[config.mk]
export PLATFORM = ihp-sg13g2
export DESIGN_NAME = pmcc_supervisor
export DESIGN_NICKNAME = d
export VERILOG_FILES = /design/src/rtl/pmcc_sup_pkg.sv /design/src/rtl/pmcc_sup_timer.sv /design/src/rtl/pmcc_supervisor.sv
export SDC_FILE = /design/constraint.sdc
export NUM_CORES = 1
export LEC_CHECK = 0
export ABC_AREA = 1
export BUFFER_PORTS_ARGS = -buffer_cell sg13g2_buf_4
export CAP_MARGIN = 20
export CORE_MARGIN = 20
export CORE_UTILIZATION = 42
export DETAILED_ROUTE_END_ITERATION = 10
export HOLD_SLACK_MARGIN = 0.15
export PLACE_DENSITY = 0.6
export RECOVER_POWER = 100
export REMOVE_ABC_BUFFERS = 1
export SLEW_MARGIN = 15
export SYNTH_ARGS = -nofsm -noshare
export SYNTH_HDL_FRONTEND = slang
export SYNTH_HIERARCHICAL = 1
export SYNTH_SLANG_ARGS = --single-unit
[constraint.sdc]
create_clock -name clk -period 2.1 [get_ports clk]
set_clock_uncertainty 0.05 [all_clocks]
set_input_delay 0.315 -clock clk [delete_from_list [all_inputs] [get_ports clk]]
set_output_delay 0.315 -clock clk [all_outputs]
set_load 0.03 [all_outputs]
[src/rtl/pmcc_sup_pkg.sv]
// -----------------------------------------------------------------------------
// pmcc_sup_pkg
// Shared types and constants for the PMCC coprocessor supervisor.
//   CNT_W_DEF : default width of trigger period/count and watchdog counters
//   state_e   : supervisor FSM state encoding
// -----------------------------------------------------------------------------
package pmcc_sup_pkg;

  localparam int CNT_W_DEF = 16;

  typedef enum logic [2:0] {
    ST_IDLE,
    ST_RUN,
    ST_TRIG_DLY,
    ST_TRIG,
    ST_DONE
  } state_e;

endpackage

[src/rtl/pmcc_sup_timer.sv]
// -----------------------------------------------------------------------------
// pmcc_sup_timer
// Loadable down-counter with zero flag. Load has priority over decrement;
// decrementing stops at zero.
//   clk, rst_n  : clock, async active-low reset (count clears to 0)
//   load_i      : load load_val_i this cycle
//   load_val_i  : value to load
//   dec_i       : decrement this cycle (ignored when already zero)
//   zero_o      : count is zero
// -----------------------------------------------------------------------------
module pmcc_sup_timer
  import pmcc_sup_pkg::*;
#(
  parameter int W = CNT_W_DEF
) (
  input  logic         clk,
  input  logic         rst_n,
  input  logic         load_i,
  input  logic [W-1:0] load_val_i,
  input  logic         dec_i,
  output logic         zero_o
);

  logic [W-1:0] cnt_q;

  // NOTE: sequential state is updated with non-blocking assignments only, so
  // every flop samples the pre-edge values regardless of block ordering.
  always_ff @(posedge clk or negedge rst_n) begin
    if (!rst_n) begin
      cnt_q <= '0;
    end else if (load_i) begin
      cnt_q <= load_val_i;
    end else if (dec_i && (cnt_q != '0)) begin
      cnt_q <= cnt_q - W'(1);
    end
  end

  assign zero_o = (cnt_q == '0);

endmodule

[src/rtl/pmcc_supervisor.sv]
// -----------------------------------------------------------------------------
// pmcc_supervisor
// Launches a coprocessor program, paces its wait/trigger handshake, guards it
// with a watchdog and arbitrates the code RAM between CPU and coprocessor.
//   clk, rst_n                        : clock, async active-low reset
//   start, stop                       : launch (IDLE only) / abort (while running)
//   trig_period, trig_count, wdt_limit: run configuration, sampled at start
//   cpu_req / cpu_gnt                 : CPU code-RAM request / grant
//   code_sel                          : code-RAM mux, 0 = CPU, 1 = coprocessor
//   pmcc_rst_n                        : registered active-low coprocessor reset
//   waitt                             : coprocessor is executing a wait
//   trigger                           : registered one-cycle trigger pulse
//   busy, done, err_wdt, aborted      : status (done pulses, errors sticky)
//   trig_issued                       : triggers issued in the current/last run
// -----------------------------------------------------------------------------
module pmcc_supervisor
  import pmcc_sup_pkg::*;
#(
  parameter int CNT_W = CNT_W_DEF
) (
  input  logic             clk,
  input  logic             rst_n,
  input  logic             start,
  input  logic             stop,
  input  logic [CNT_W-1:0] trig_period,
  input  logic [CNT_W-1:0] trig_count,
  input  logic [CNT_W-1:0] wdt_limit,
  input  logic             cpu_req,
  output logic             cpu_gnt,
  output logic             code_sel,
  output logic             pmcc_rst_n,
  output logic             trigger,
  input  logic             waitt,
  output logic             busy,
  output logic             done,
  output logic             err_wdt,
  output logic             aborted,
  output logic [CNT_W-1:0] trig_issued
);

  state_e           state_q, state_d;
  logic [CNT_W-1:0] period_q, count_q, limit_q;
  logic [CNT_W-1:0] issued_q, issued_d;
  logic             err_wdt_q, err_wdt_d;
  logic             aborted_q, aborted_d;
  logic             pmcc_rst_n_q, trigger_q, done_q;
  logic             accept;
  logic             dly_load, dly_dec, dly_zero;
  logic             wdt_load, wdt_dec, wdt_zero;
  logic [CNT_W-1:0] wdt_load_val;

  // Both timers transition when they read zero, so they are loaded with the
  // programmed value minus one: a delay of N gives N idle cycles, a watchdog
  // limit of N trips after N non-waiting cycles. 0 and 1 behave alike.
  function automatic logic [CNT_W-1:0] dec1(input logic [CNT_W-1:0] v);
    return (v == '0) ? '0 : v - CNT_W'(1);
  endfunction

  // The first watchdog load happens in the start cycle, before limit_q is set.
  assign wdt_load_val = accept ? dec1(wdt_limit) : dec1(limit_q);

  pmcc_sup_timer #(.W(CNT_W)) u_dly_timer (
    .clk       (clk),
    .rst_n     (rst_n),
    .load_i    (dly_load),
    .load_val_i(dec1(period_q)),
    .dec_i     (dly_dec),
    .zero_o    (dly_zero)
  );

  pmcc_sup_timer #(.W(CNT_W)) u_wdt_timer (
    .clk       (clk),
    .rst_n     (rst_n),
    .load_i    (wdt_load),
    .load_val_i(wdt_load_val),
    .dec_i     (wdt_dec),
    .zero_o    (wdt_zero)
  );

  // NOTE: every signal driven here gets a default first so no path through
  // the case statement can leave it unassigned and infer a latch.
  always_comb begin
    state_d   = state_q;
    issued_d  = issued_q;
    err_wdt_d = err_wdt_q;
    aborted_d = aborted_q;
    accept    = 1'b0;
    dly_load  = 1'b0;
    dly_dec   = 1'b0;
    wdt_load  = 1'b0;
    wdt_dec   = 1'b0;

    unique case (state_q)
      ST_IDLE: begin
        // stop is meaningless here and is dropped, even alongside start.
        if (start) begin
          state_d   = ST_RUN;
          accept    = 1'b1;
          issued_d  = '0;
          err_wdt_d = 1'b0;
          aborted_d = 1'b0;
          wdt_load  = 1'b1;
        end
      end
      ST_RUN: begin
        if (stop) begin
          state_d   = ST_IDLE;
          aborted_d = 1'b1;
        end else if (waitt) begin
          wdt_load = 1'b1;
          if (issued_q < count_q) begin
            state_d  = ST_TRIG_DLY;
            dly_load = 1'b1;
          end else begin
            state_d = ST_DONE;
          end
        end else if ((limit_q != '0) && wdt_zero) begin
          state_d   = ST_IDLE;
          err_wdt_d = 1'b1;
        end else begin
          wdt_dec = 1'b1;
        end
      end
      ST_TRIG_DLY: begin
        if (stop) begin
          state_d   = ST_IDLE;
          aborted_d = 1'b1;
        end else if (dly_zero) begin
          // Count the trigger as it is entered so trig_issued and trigger
          // rise together.
          state_d  = ST_TRIG;
          issued_d = (issued_q == '1) ? issued_q : issued_q + CNT_W'(1);
        end else begin
          dly_dec = 1'b1;
        end
      end
      ST_TRIG: begin
        if (stop) begin
          state_d   = ST_IDLE;
          aborted_d = 1'b1;
        end else begin
          state_d  = ST_RUN;
          wdt_load = 1'b1;
        end
      end
      ST_DONE: state_d = ST_IDLE;
      default: state_d = ST_IDLE;
    endcase
  end

  always_ff @(posedge clk or negedge rst_n) begin
    if (!rst_n) begin
      state_q      <= ST_IDLE;
      issued_q     <= '0;
      err_wdt_q    <= 1'b0;
      aborted_q    <= 1'b0;
      pmcc_rst_n_q <= 1'b0;
      trigger_q    <= 1'b0;
      done_q       <= 1'b0;
    end else begin
      state_q      <= state_d;
      issued_q     <= issued_d;
      err_wdt_q    <= err_wdt_d;
      aborted_q    <= aborted_d;
      // Outputs registered from the next state so they align with state_q.
      pmcc_rst_n_q <= (state_d != ST_IDLE);
      trigger_q    <= (state_d == ST_TRIG);
      done_q       <= (state_d == ST_DONE);
    end
  end

  // NOTE: configuration registers are reset too; they are plain flops, not a
  // memory array, and a known value keeps reset state fully deterministic.
  always_ff @(posedge clk or negedge rst_n) begin
    if (!rst_n) begin
      period_q <= '0;
      count_q  <= '0;
      limit_q  <= '0;
    end else if (accept) begin
      period_q <= trig_period;
      count_q  <= trig_count;
      limit_q  <= wdt_limit;
    end
  end

  // Grant drops in the very cycle start is accepted; code_sel follows the
  // coprocessor reset release so the mux never switches early.
  assign cpu_gnt     = (state_q == ST_IDLE) && cpu_req && !start;
  assign code_sel    = pmcc_rst_n_q;
  assign pmcc_rst_n  = pmcc_rst_n_q;
  assign trigger     = trigger_q;
  assign busy        = (state_q != ST_IDLE);
  assign done        = done_q;
  assign err_wdt     = err_wdt_q;
  assign aborted     = aborted_q;
  assign trig_issued = issued_q;

endmodule

==> impl_metrics.ini, run 1 <==
[setup_path]
critical_path_class = reg2reg
reg2reg_depth = 17
endpoint_kind = flip-flop
worstSetupStartpointType = flip-flop
ff2ff_setup_slack_ns = 0.1
cp.arrival_ns = 2.14
timing.rr.end = u_wdt_timer/cnt_q[3]$_DFFE_PN0P_
worstPathRequired_ns = 2.23
cp_max_fo = 8
critPathLaunch = limit_q[1]$_DFFE_PN0P_
r2r-start = limit_q[1]$_DFFE_PN0P_

[place]
place_hpwl_mm = 16.9
port_buffers = 77
gp_routability_congestion = 0.492

[job]
drv_cap = 0

[global_routing]
grt_pass1_wl_mm = 34.9
grt_use_total = 0.0696
antenna_found_initial = 0
grt_overflow = 0
grt_pass1_vias = 5813
grt_max_degree = 17

[hold_path]
hold_end = period_q[15]$_DFFE_PN0P_
whs_path_depth = 3
hp-class = in2reg
min_from = trig_period[15]

[cts]
htreeDepth = 4
clkTransAtPathRegs_ns = 0.03
root_buffer = buf_8
insertion_delay_ns = 0.30
cts.path.max_buffers = 2
clock_sinks = 103
cts_tree = done
cts_buffers = 17

[synth]
synth_cell_type_count = 28
syn_area_per_cell_um2 = 13.5
synth_top_area_frac = 0.430
postSynthCellCount = 873
synth_flop_cell = dfrbpq_1
synth_area_leader_cell = dfrbpq_1
ys_ff_latch = 103
syn_area_um2 = 11700
yosys_warnings = 5
synth-seq-area-share = 0.430
synthTopCellsByArea = dfrbpq_1 43%, nand2_1 11%, o21ai_1 8.1%

[timing]
setup_viol = 0
worst_pin_slew_ns = 0.299
fin_crit_sh = 0.953
period_minus_slack_ns = 2.00
slew_headroom = 0.881
slew_viol_final = 0
finalSetupTns_ns = 0
max_freq_ghz = 0.500
fanout_violations = 1
rsz0062_at_grt = yes
hold_viol_final = 0

[power]
irDropWorstVdd_uv = 22000
p_leak_nw = 840
p_per_area_nw_per_um2 = 474

[route]
wl_per_cell_um = 19.7
drtAntennaViolNets = 0
metal3_wirelength_mm = 9.37
num_vias = 5933
drc = 0
maxUsedRoutingLayer = Metal4
vias_per_cell = 5.28
first_pass_iters = 4
metal4WireLength_um = 275
wl_metal2_mm = 12.5
drt_iter0_drc = 264
wirelength_mm = 22.1

[floorplan]
die_w_um = 207
die_h_um = 207
coreArea_um2 = 27200
fp.dieArea_um2 = 42900
start_util = 0.433
rows = 43
io_pins = 78
well_tap_count = 0

[run_status]
status = complete, but fails checks
violations = max-fanout violations

[final_layout]
drive_gt1_frac = 0.183
layout.nets = 1170
layout-area-overhead-vs-synth_pct = 29.3
antennaDiodeCount = 0
post-route-util = 0.559
==> logic make-up (layout without fill, tap and decap cells) <==
| kind of cell | after synthesis | after routing | share of synthesized area |
|---|---|---|---|
| compound gates | 141 | 141 | 0.111 |
| xor+xnor | 21 | 21 | 0.0260 |
| buf+inv | 161 | 411 | 0.0964 |
| flops | 103 | 103 | 0.430 |
| mux | 18 | 18 | 0.0278 |
| simple gates | 429 | 429 | 0.310 |
==> where the power goes <==
group / internal [mW] / switching (mW)
Sequential: 3.40 / 0.230
Clock: 1.15 / 0.585
Combinational: 0.852 / 0.978
==> metal layers <==
metal	vias up	GRT usage
Metal1	3362	-
Metal2	2514	0.178
Metal3	57	0.108
Metal4	0	0
Metal5	-	0
==> metrics by stage <==
stage / power (mW) / cell area [um^2] / hold WS [ns] / worst slack [ns] / cells
4_1_cts: 7.10 / 14800 / 0.159 / 0.0134 / 1095
3_5_place_dp: 5.28 / 13300 / 0.240 / -0.171 / 1024
3_3_place_gp: 5.26 / 13300 / 0.239 / -0.116 / 1024
6_report: 7.20 / 15200 / 0.161 / 0.0982 / 1123
5_1_grt: 7.59 / 15200 / 0.175 / -0.120 / 1123
2_1_floorplan: 4.80 / 11300 / 0.226 / -1.93 / 838
==> worst max-delay path by stage <==
stage	end	slack (ns)	depth (start not counted)
finish	u_wdt_timer/cnt_q[3]$_DFFE_PN0P_	0.1	17
global route	u_dly_timer/cnt_q[5]$_DFFE_PN0P_	-0.12	20
CTS	u_wdt_timer/cnt_q[4]$_DFFE_PN0P_	0.01	21
detailed placement	u_wdt_timer/cnt_q[4]$_DFFE_PN0P_	-0.17	22
global placement	u_wdt_timer/cnt_q[5]$_DFFE_PN0P_	-0.12	22
floorplan	u_wdt_timer/cnt_q[11]$_DFFE_PN0P_	-1.93	11
==> registers in the layout, indices dropped and copies added, names as in the netlist <==
name               count
code_sel               1
u_wdt_timer/cnt_q     16
aborted                1
err_wdt                1
done                   1
state_q                2
trig_issued           16
trigger                1
u_dly_timer/cnt_q     16
limit_q               16
count_q               16
period_q              16
==> final cells by class <==
type | count | area (um^2)
Clock buffer | 17 | 749
Clock inverter | 9 | 49.0
Timing Repair Buffer | 259 | 2890
Fill cell | 1578 | 12000
Multi-Input combinational cell | 609 | 5730
Sequential cell | 103 | 5060
Inverter | 126 | 711
==> cell usage after synthesis, types with 11 or more instances <==
| cell type | count |
|---|---|
| dfrbpq_1 | 103 |
| nand2b_1 | 11 |
| nand2_1 | 182 |
| nor3_2 | 11 |
| nor2_1 | 61 |
| nor2_2 | 14 |
| buf_1 | 15 |
| nand2_2 | 30 |
| a21oi_1 | 28 |
| nor2b_1 | 19 |
| xnor2_1 | 15 |
| nor3_1 | 20 |
| nand3_1 | 70 |
| o21ai_1 | 105 |
| inv_1 | 124 |
| mux2_1 | 18 |
==> critical path, stage by stage, from the launching register on <==
cell	delay, ns
dfrbpq_2	0.19
nor2_2	0.07
nand3_1	0.16
nor3_1	0.15
nand3_1	0.16
nor3_2	0.11
nand3_1	0.14
nor3_2	0.10
nand3_1	0.12
buf_1	0.09
and2_2	0.11
buf_8	0.10
o21ai_1	0.06
o21ai_1	0.07
inv_1	0.04
o21ai_1	0.07
nand2_2	0.05
nand2_1	0.04
==> cells in the final DEF, fill, tap and decap left out <==
cell	n
nand2_2	54
buf_8	13
dlygate4sd3_1	45
nand3_1	70
dfrbpq_2	7
nor3_1	22
buf_4	54
nor2_1	56
mux2_1	18
nand2b_1	11
nor3_2	9
and2_2	1
and2_1	2
inv_1	125
buf_16	16
a21oi_1	16
inv_4	2
xnor2_1	15
buf_1	141
nand2b_2	2
nor2b_1	18
nand4_1	2
o21ai_1	105
nand2_1	158
nor2_2	19
inv_2	8
dfrbpq_1	96
xor2_1	6
buf_2	7
a21oi_2	12
a221oi_1	2
nor2b_2	1
nand3b_1	3
or2_1	1
a22oi_1	6
==> timing repair <==
item,in CTS,in global routing
hold endpoints to repair,45,0
setup buffers,0,29
resized for setup,0,78
setup endpoints to repair,0,48
hold buffers,45,0
No activity file was read; power rests on OpenSTA's default activity.
==> inputs of run 2 (changes only) <==
REMOVE_ABC_BUFFERS = unset   (was 1)
==> run 2 against run 1 <==
The run still ends with max-fanout violations unresolved. Sequential cell count did not move. Worst hold slack better by 0.0048 ns. Non-clock buffer count grew 6. Sequential power about the same. Global-route usage grew 0.21 points. Combinational power is essentially flat. Power hardly changed. Design area shrank 0.56%. Routed wire length grew 4.9%.
==> impl_metrics.ini, run 2 (synthesis gave the netlist of run 1 again) <==
[cts]
cts_tree = done
root_buffer = buf_8
cts.path.max_buffers = 2
clock_sinks = 103
clkTransAtPathRegs_ns = 0.03
htreeDepth = 4
insertion_delay_ns = 0.30
cts_buffers = 17

[setup_path]
worstSetupStartpointType = flip-flop
critPathLaunch = limit_q[0]$_DFFE_PN0P_
worstPathRequired_ns = 2.23
endpoint_kind = flip-flop
r2r-start = limit_q[0]$_DFFE_PN0P_
cp.arrival_ns = 2.17
critical_path_class = reg2reg
cp_max_fo = 4

[place]
gp_routability_congestion = 0.493
placed_cell_area_um2 = 13400
placed_cells = 1034
port_buffers = 77
place_hpwl_mm = 17.8

[power]
p_per_area_nw_per_um2 = 477
irDropWorstVdd_uv = 6580
p_leak_nw = 846

[timing]
setup_viol = 0
slew_headroom = 0.902
rsz0062_at_grt = yes
fanout_violations = 1
fin_crit_sh = 0.970
max_freq_ghz = 0.491
hold_viol_final = 0
worst_pin_slew_ns = 0.245
hold_ws_ns = 0.166
finalSetupTns_ns = 0
period_minus_slack_ns = 2.04
slew_viol_final = 0

[floorplan]
die_h_um = 207
die_w_um = 207
coreArea_um2 = 27200
fp.dieArea_um2 = 42900
start_util = 0.433
rows = 43
io_pins = 78
well_tap_count = 0

[final_layout]
stdcell_area_um2 = 15100
antennaDiodeCount = 0
final_cell_mix = 163 x nand2_1, 151 x buf_1, 128 x inv_1
post-route-util = 0.556
drive_gt1_frac = 0.165
layout.nets = 1176
final_common_cell = nand2_1
layout-area-overhead-vs-synth_pct = 28.6
layoutNonFillerInstCount = 1129

[global_routing]
antenna_found_initial = 0
grt_pass1_vias = 5928
grt_pass1_wl_mm = 35.6
grt_max_degree = 17
grt_use_total = 0.0717
grt_overflow = 0

[synth]
syn_nets = 927

[route]
wl_metal2_mm = 13.0
metal3_wirelength_mm = 9.73
wirelength_mm = 23.2
drtAntennaViolNets = 0
vias_per_cell = 5.36
drc = 0
drt_iter0_drc = 233
wl_per_cell_um = 20.5
num_vias = 6054
first_pass_iters = 4
metal4WireLength_um = 449

[job]
drv_cap = 0

[run_status]
violations = max-fanout violations
status = complete, but fails checks

[hold_path]
min_from = wdt_limit[4]
hp-class = in2reg
run 2: cell count changes in the layout (fill, tap and decap cells not counted), sizes merged:
cell / previous run / this run
buf: 231 / 241
dlygate4sd3: 45 / 41
run 2: cell type report:
type                            count  area [um^2]
Sequential cell                   103         5060
Clock inverter                      9         49.0
Timing Repair Buffer              265         2870
Inverter                          126          709
Multi-Input combinational cell    609         5660
Fill cell                        1567        12000
Clock buffer                       17          749
run 2: final timing paths:
path,end,depth (start not counted),slack (ns)
max in group asynchronous,limit_q[13]$_DFFE_PN0P_,3,1.15
min,limit_q[4]$_DFFE_PN0P_,3,0.17
max,u_wdt_timer/cnt_q[5]$_DFFE_PN0P_,16,0.06
min reg2reg,aborted$_DFFE_PN0P_,2,0.25
max reg2reg,u_wdt_timer/cnt_q[5]$_DFFE_PN0P_,16,0.06
min in group asynchronous,u_dly_timer/cnt_q[7]$_DFFE_PN0P_,1,0.30
run 2: where the power goes:
group / switching [mW] / internal, mW
Combinational: 0.972 / 0.829
Sequential: 0.243 / 3.41
Clock: 0.595 / 1.15
run 2: per-stage QoR:
stage          power (mW)  worst slack (ns)
3_3_place_gp         5.29           -0.0886
5_1_grt              7.58            -0.111
2_1_floorplan        4.83           0.00320
6_report             7.20            0.0623
3_5_place_dp         5.31            -0.130
4_1_cts              7.13            0.0305
run 2: worst max-delay path: stages (launching register included):
cell and delay [ns]:
dfrbpq_2 0.19, nor2_2 0.07, nand3_1 0.12, nor3_2 0.16, nand3_1 0.18, nor3_2 0.14
nand3_1 0.15, nor3_2 0.16, nand3_1 0.16, nand2_2 0.05, nand3_1 0.10, inv_2 0.06
nand2_2 0.08, nand2_2 0.09, buf_8 0.10, nand2_2 0.04, nand2_1 0.03
run 2: repair_timing:
item	4_1_cts	5_1_grt
endpoints found under the hold margin	40	1
hold buffers	40	1
gates resized for setup	0	54
setup endpoints to repair	0	46
setup buffers	0	28
run 2: metal layers:
metal | track usage | part of all wire
Metal2 | 0.183 | 0.56
Metal5 | 0 | 0
Metal3 | 0.112 | 0.42
Metal4 | 0 | 0.019
==> inputs of run 3 (changes only) <==
GPL_TIMING_DRIVEN = 0   (was unset)
PLACE_DENSITY = 0.57   (was 0.6)
SLEW_MARGIN = unset   (was 15)
clock period = 2.2 ns   (was 2.1 ns; I/O delays follow)
==> run 3 against run 2 <==
The run still ends with max-fanout violations unresolved. Register-to-register slack got worse by 0.05 ns. Critical path depth increased by 3. Non-clock buffer count increased by 46. Clock power decreased by 4%. Global-route usage increased by 1.3 points. Worst hold slack improved by 0.0069 ns. Via count increased by 7.9%. Design area increased by 2.8%. Combinational power about the same. Die area unchanged. Core utilization increased by 1.5 points.
==> impl_metrics.ini, run 3 (synthesis gave the netlist of run 1 again) <==
[route]
wl_metal2_mm = 14.7
metal4WireLength_um = 773
maxUsedRoutingLayer = Metal5
first_pass_iters = 4
wl_per_cell_um = 22.9
drt_iter0_drc = 265
drtAntennaViolNets = 0
wirelength_mm = 27.0
drc = 0
vias_per_cell = 5.56
metal3_wirelength_mm = 11.5
num_vias = 6534

[cts]
cts.path.max_buffers = 2
cts_tree = done
clock_sinks = 103
htreeDepth = 4
cts_buffers = 17
clkTransAtPathRegs_ns = 0.03
root_buffer = buf_8
insertion_delay_ns = 0.31

[setup_path]
slowest_delay_ns = 0.19
critical_path_class = reg2reg
worstSetupStartpointType = flip-flop
endpoint_kind = flip-flop
cp.arrival_ns = 2.33
crit_top_cell = nand3_1
ff2ff_setup_slack_ns = 0.009
cp_max_fo = 8
critical_path.slowest_cell = dfrbpq_2
worstPathRequired_ns = 2.34
path_cells = nor2_2 > nand3_1 > nor3_2 > buf_2 > nand3_1 > nor3_2 > nand3_1 > nor3_2 > nand3_1 > buf_1 > and2_1 > buf_8 > buf_16 > buf_1 > nand2_1 > o21ai_1 > nand2b_1 > nand2_1 > nand2_1

[global_routing]
grt_pass1_wl_mm = 40.8
grt_use_total = 0.0843
grt_max_degree = 17
grt_overflow = 0
antenna_found_initial = 0
grt_pass1_vias = 6296

[timing]
period_minus_slack_ns = 2.19
setup_viol = 0
hold_viol_final = 0
finalSetupTns_ns = 0
worst_pin_slew_ns = 0.440
fin_crit_sh = 0.996
slew_headroom = 0.824
fanout_violations = 1
slew_viol_final = 0
max_freq_ghz = 0.456
setup_slack_ns = 0.00917
rsz0062_at_grt = yes

[power]
p_per_area_nw_per_um2 = 449
combPwrFrac = 0.259
p_switching_mw = 1.78
irDropWorstVdd_uv = 27600
swShare = 0.256
internal-power_mw = 5.19
seq_power_share = 0.500
p_leak_nw = 826
pwr-share-clk = 0.241

[job]
drv_cap = 0

[final_layout]
antennaDiodeCount = 0
final_cell_mix = 183 x buf_1, 177 x nand2_1, 129 x inv_1
layoutNonFillerInstCount = 1175
drive_gt1_frac = 0.159
stdcell_area_um2 = 15500
layout.nets = 1222
fillCellCount = 1548
final_common_cell = buf_1
layout-area-overhead-vs-synth_pct = 32.1

[hold_path]
hp-class = in2reg

[run_status]
violations = max-fanout violations
status = complete, but fails checks

[synth]
syn_nets = 927

[floorplan]
start_util = 0.433
rows = 43
die_h_um = 207
io_pins = 78
well_tap_count = 0
fp.dieArea_um2 = 42900
die_w_um = 207
coreArea_um2 = 27200

[place]
place_hpwl_mm = 19.5
placed_cells = 1001
placed_cell_area_um2 = 13200
gp_routability_congestion = 0.496
place_ws_ns = -0.617
port_buffers = 77
==> run 3: cell types whose count changed in the layout (fill, tap and decap cells not counted), sizes merged <==
cell / change
buf: +49
dlygate4sd3: -4
dlygate4sd2: +1
==> run 3: layout make-up <==
| cell class | count | area (um^2) | share of cell area |
|---|---|---|---|
| multi-input combinational | 609 | 5600 | 0.361 |
| clock inverter | 9 | 49.0 | 0.00316 |
| sequential | 103 | 5060 | 0.326 |
| inverter | 126 | 704 | 0.0454 |
| clock buffer | 17 | 749 | 0.0483 |
| buffer | 33 | 439 | 0.0283 |
| timing repair buffer | 278 | 2910 | 0.188 |
==> run 3: path summary, 6_finish.rpt <==
check | cells past startpoint | start | to
max | 19 | limit_q[1]$_DFFE_PN0P_ | u_wdt_timer/cnt_q[14]$_DFFE_PN0P_
min | 2 | trig_period[2] | period_q[2]$_DFFE_PN0P_
max reg2reg | 19 | limit_q[1]$_DFFE_PN0P_ | u_wdt_timer/cnt_q[14]$_DFFE_PN0P_
min reg2reg | 2 | u_wdt_timer/cnt_q[7]$_DFFE_PN0P_ | u_wdt_timer/cnt_q[7]$_DFFE_PN0P_
max in group asynchronous | 5 | rst_n | count_q[5]$_DFFE_PN0P_
min in group asynchronous | 3 | rst_n | u_wdt_timer/cnt_q[14]$_DFFE_PN0P_
==> run 3: repair_timing <==
action                     4_1_cts  5_1_grt
hold buffers                    36        1
setup buffers                   49       70
gates resized for setup         29       31
setup endpoints to repair       48       48
hold endpoints to repair        36        1
pin swaps                       26       51
==> run 3: routing by layer <==
| layer | track usage | up-vias |
|---|---|---|
| Metal5 | 0 | - |
| Metal4 | 0 | 3 |
| Metal3 | 0.131 | 132 |
| Metal2 | 0.215 | 2925 |
| Metal1 | - | 3474 |
==> run 3: metrics by stage <==
stage | power, mW | utilization | hold slack, ns
6_report | 6.97 | 0.572 | 0.173
4_1_cts | 6.89 | 0.555 | 0.150
5_1_grt | 7.33 | 0.572 | 0.163
3_5_place_dp | 5.10 | 0.487 | 0.242
3_3_place_gp | 5.03 | 0.474 | 0.237
2_1_floorplan | 4.61 | - | 0.225
==> run 3: power groups by stage <==
stage / sequential [mW] / clock, mW / combinational [mW]
after CTS: 3.48 / 1.70 / 1.70
after global placement: 3.50 / 0 / 1.54
final: 3.48 / 1.68 / 1.81
after floorplan: 3.45 / 0 / 1.16
after global routing: 3.53 / 1.79 / 2.01
after detailed placement: 3.50 / 0 / 1.60
==> run 3: worst max-delay path: cells and delay by family (launching register included) <==
family | cells | cell delay [ns]
DFF | 1 | 0.19
buffers and inverters | 5 | 0.45
AOI/OAI and AO/OA | 1 | 0.05
and+or+nand+nor | 13 | 1.34
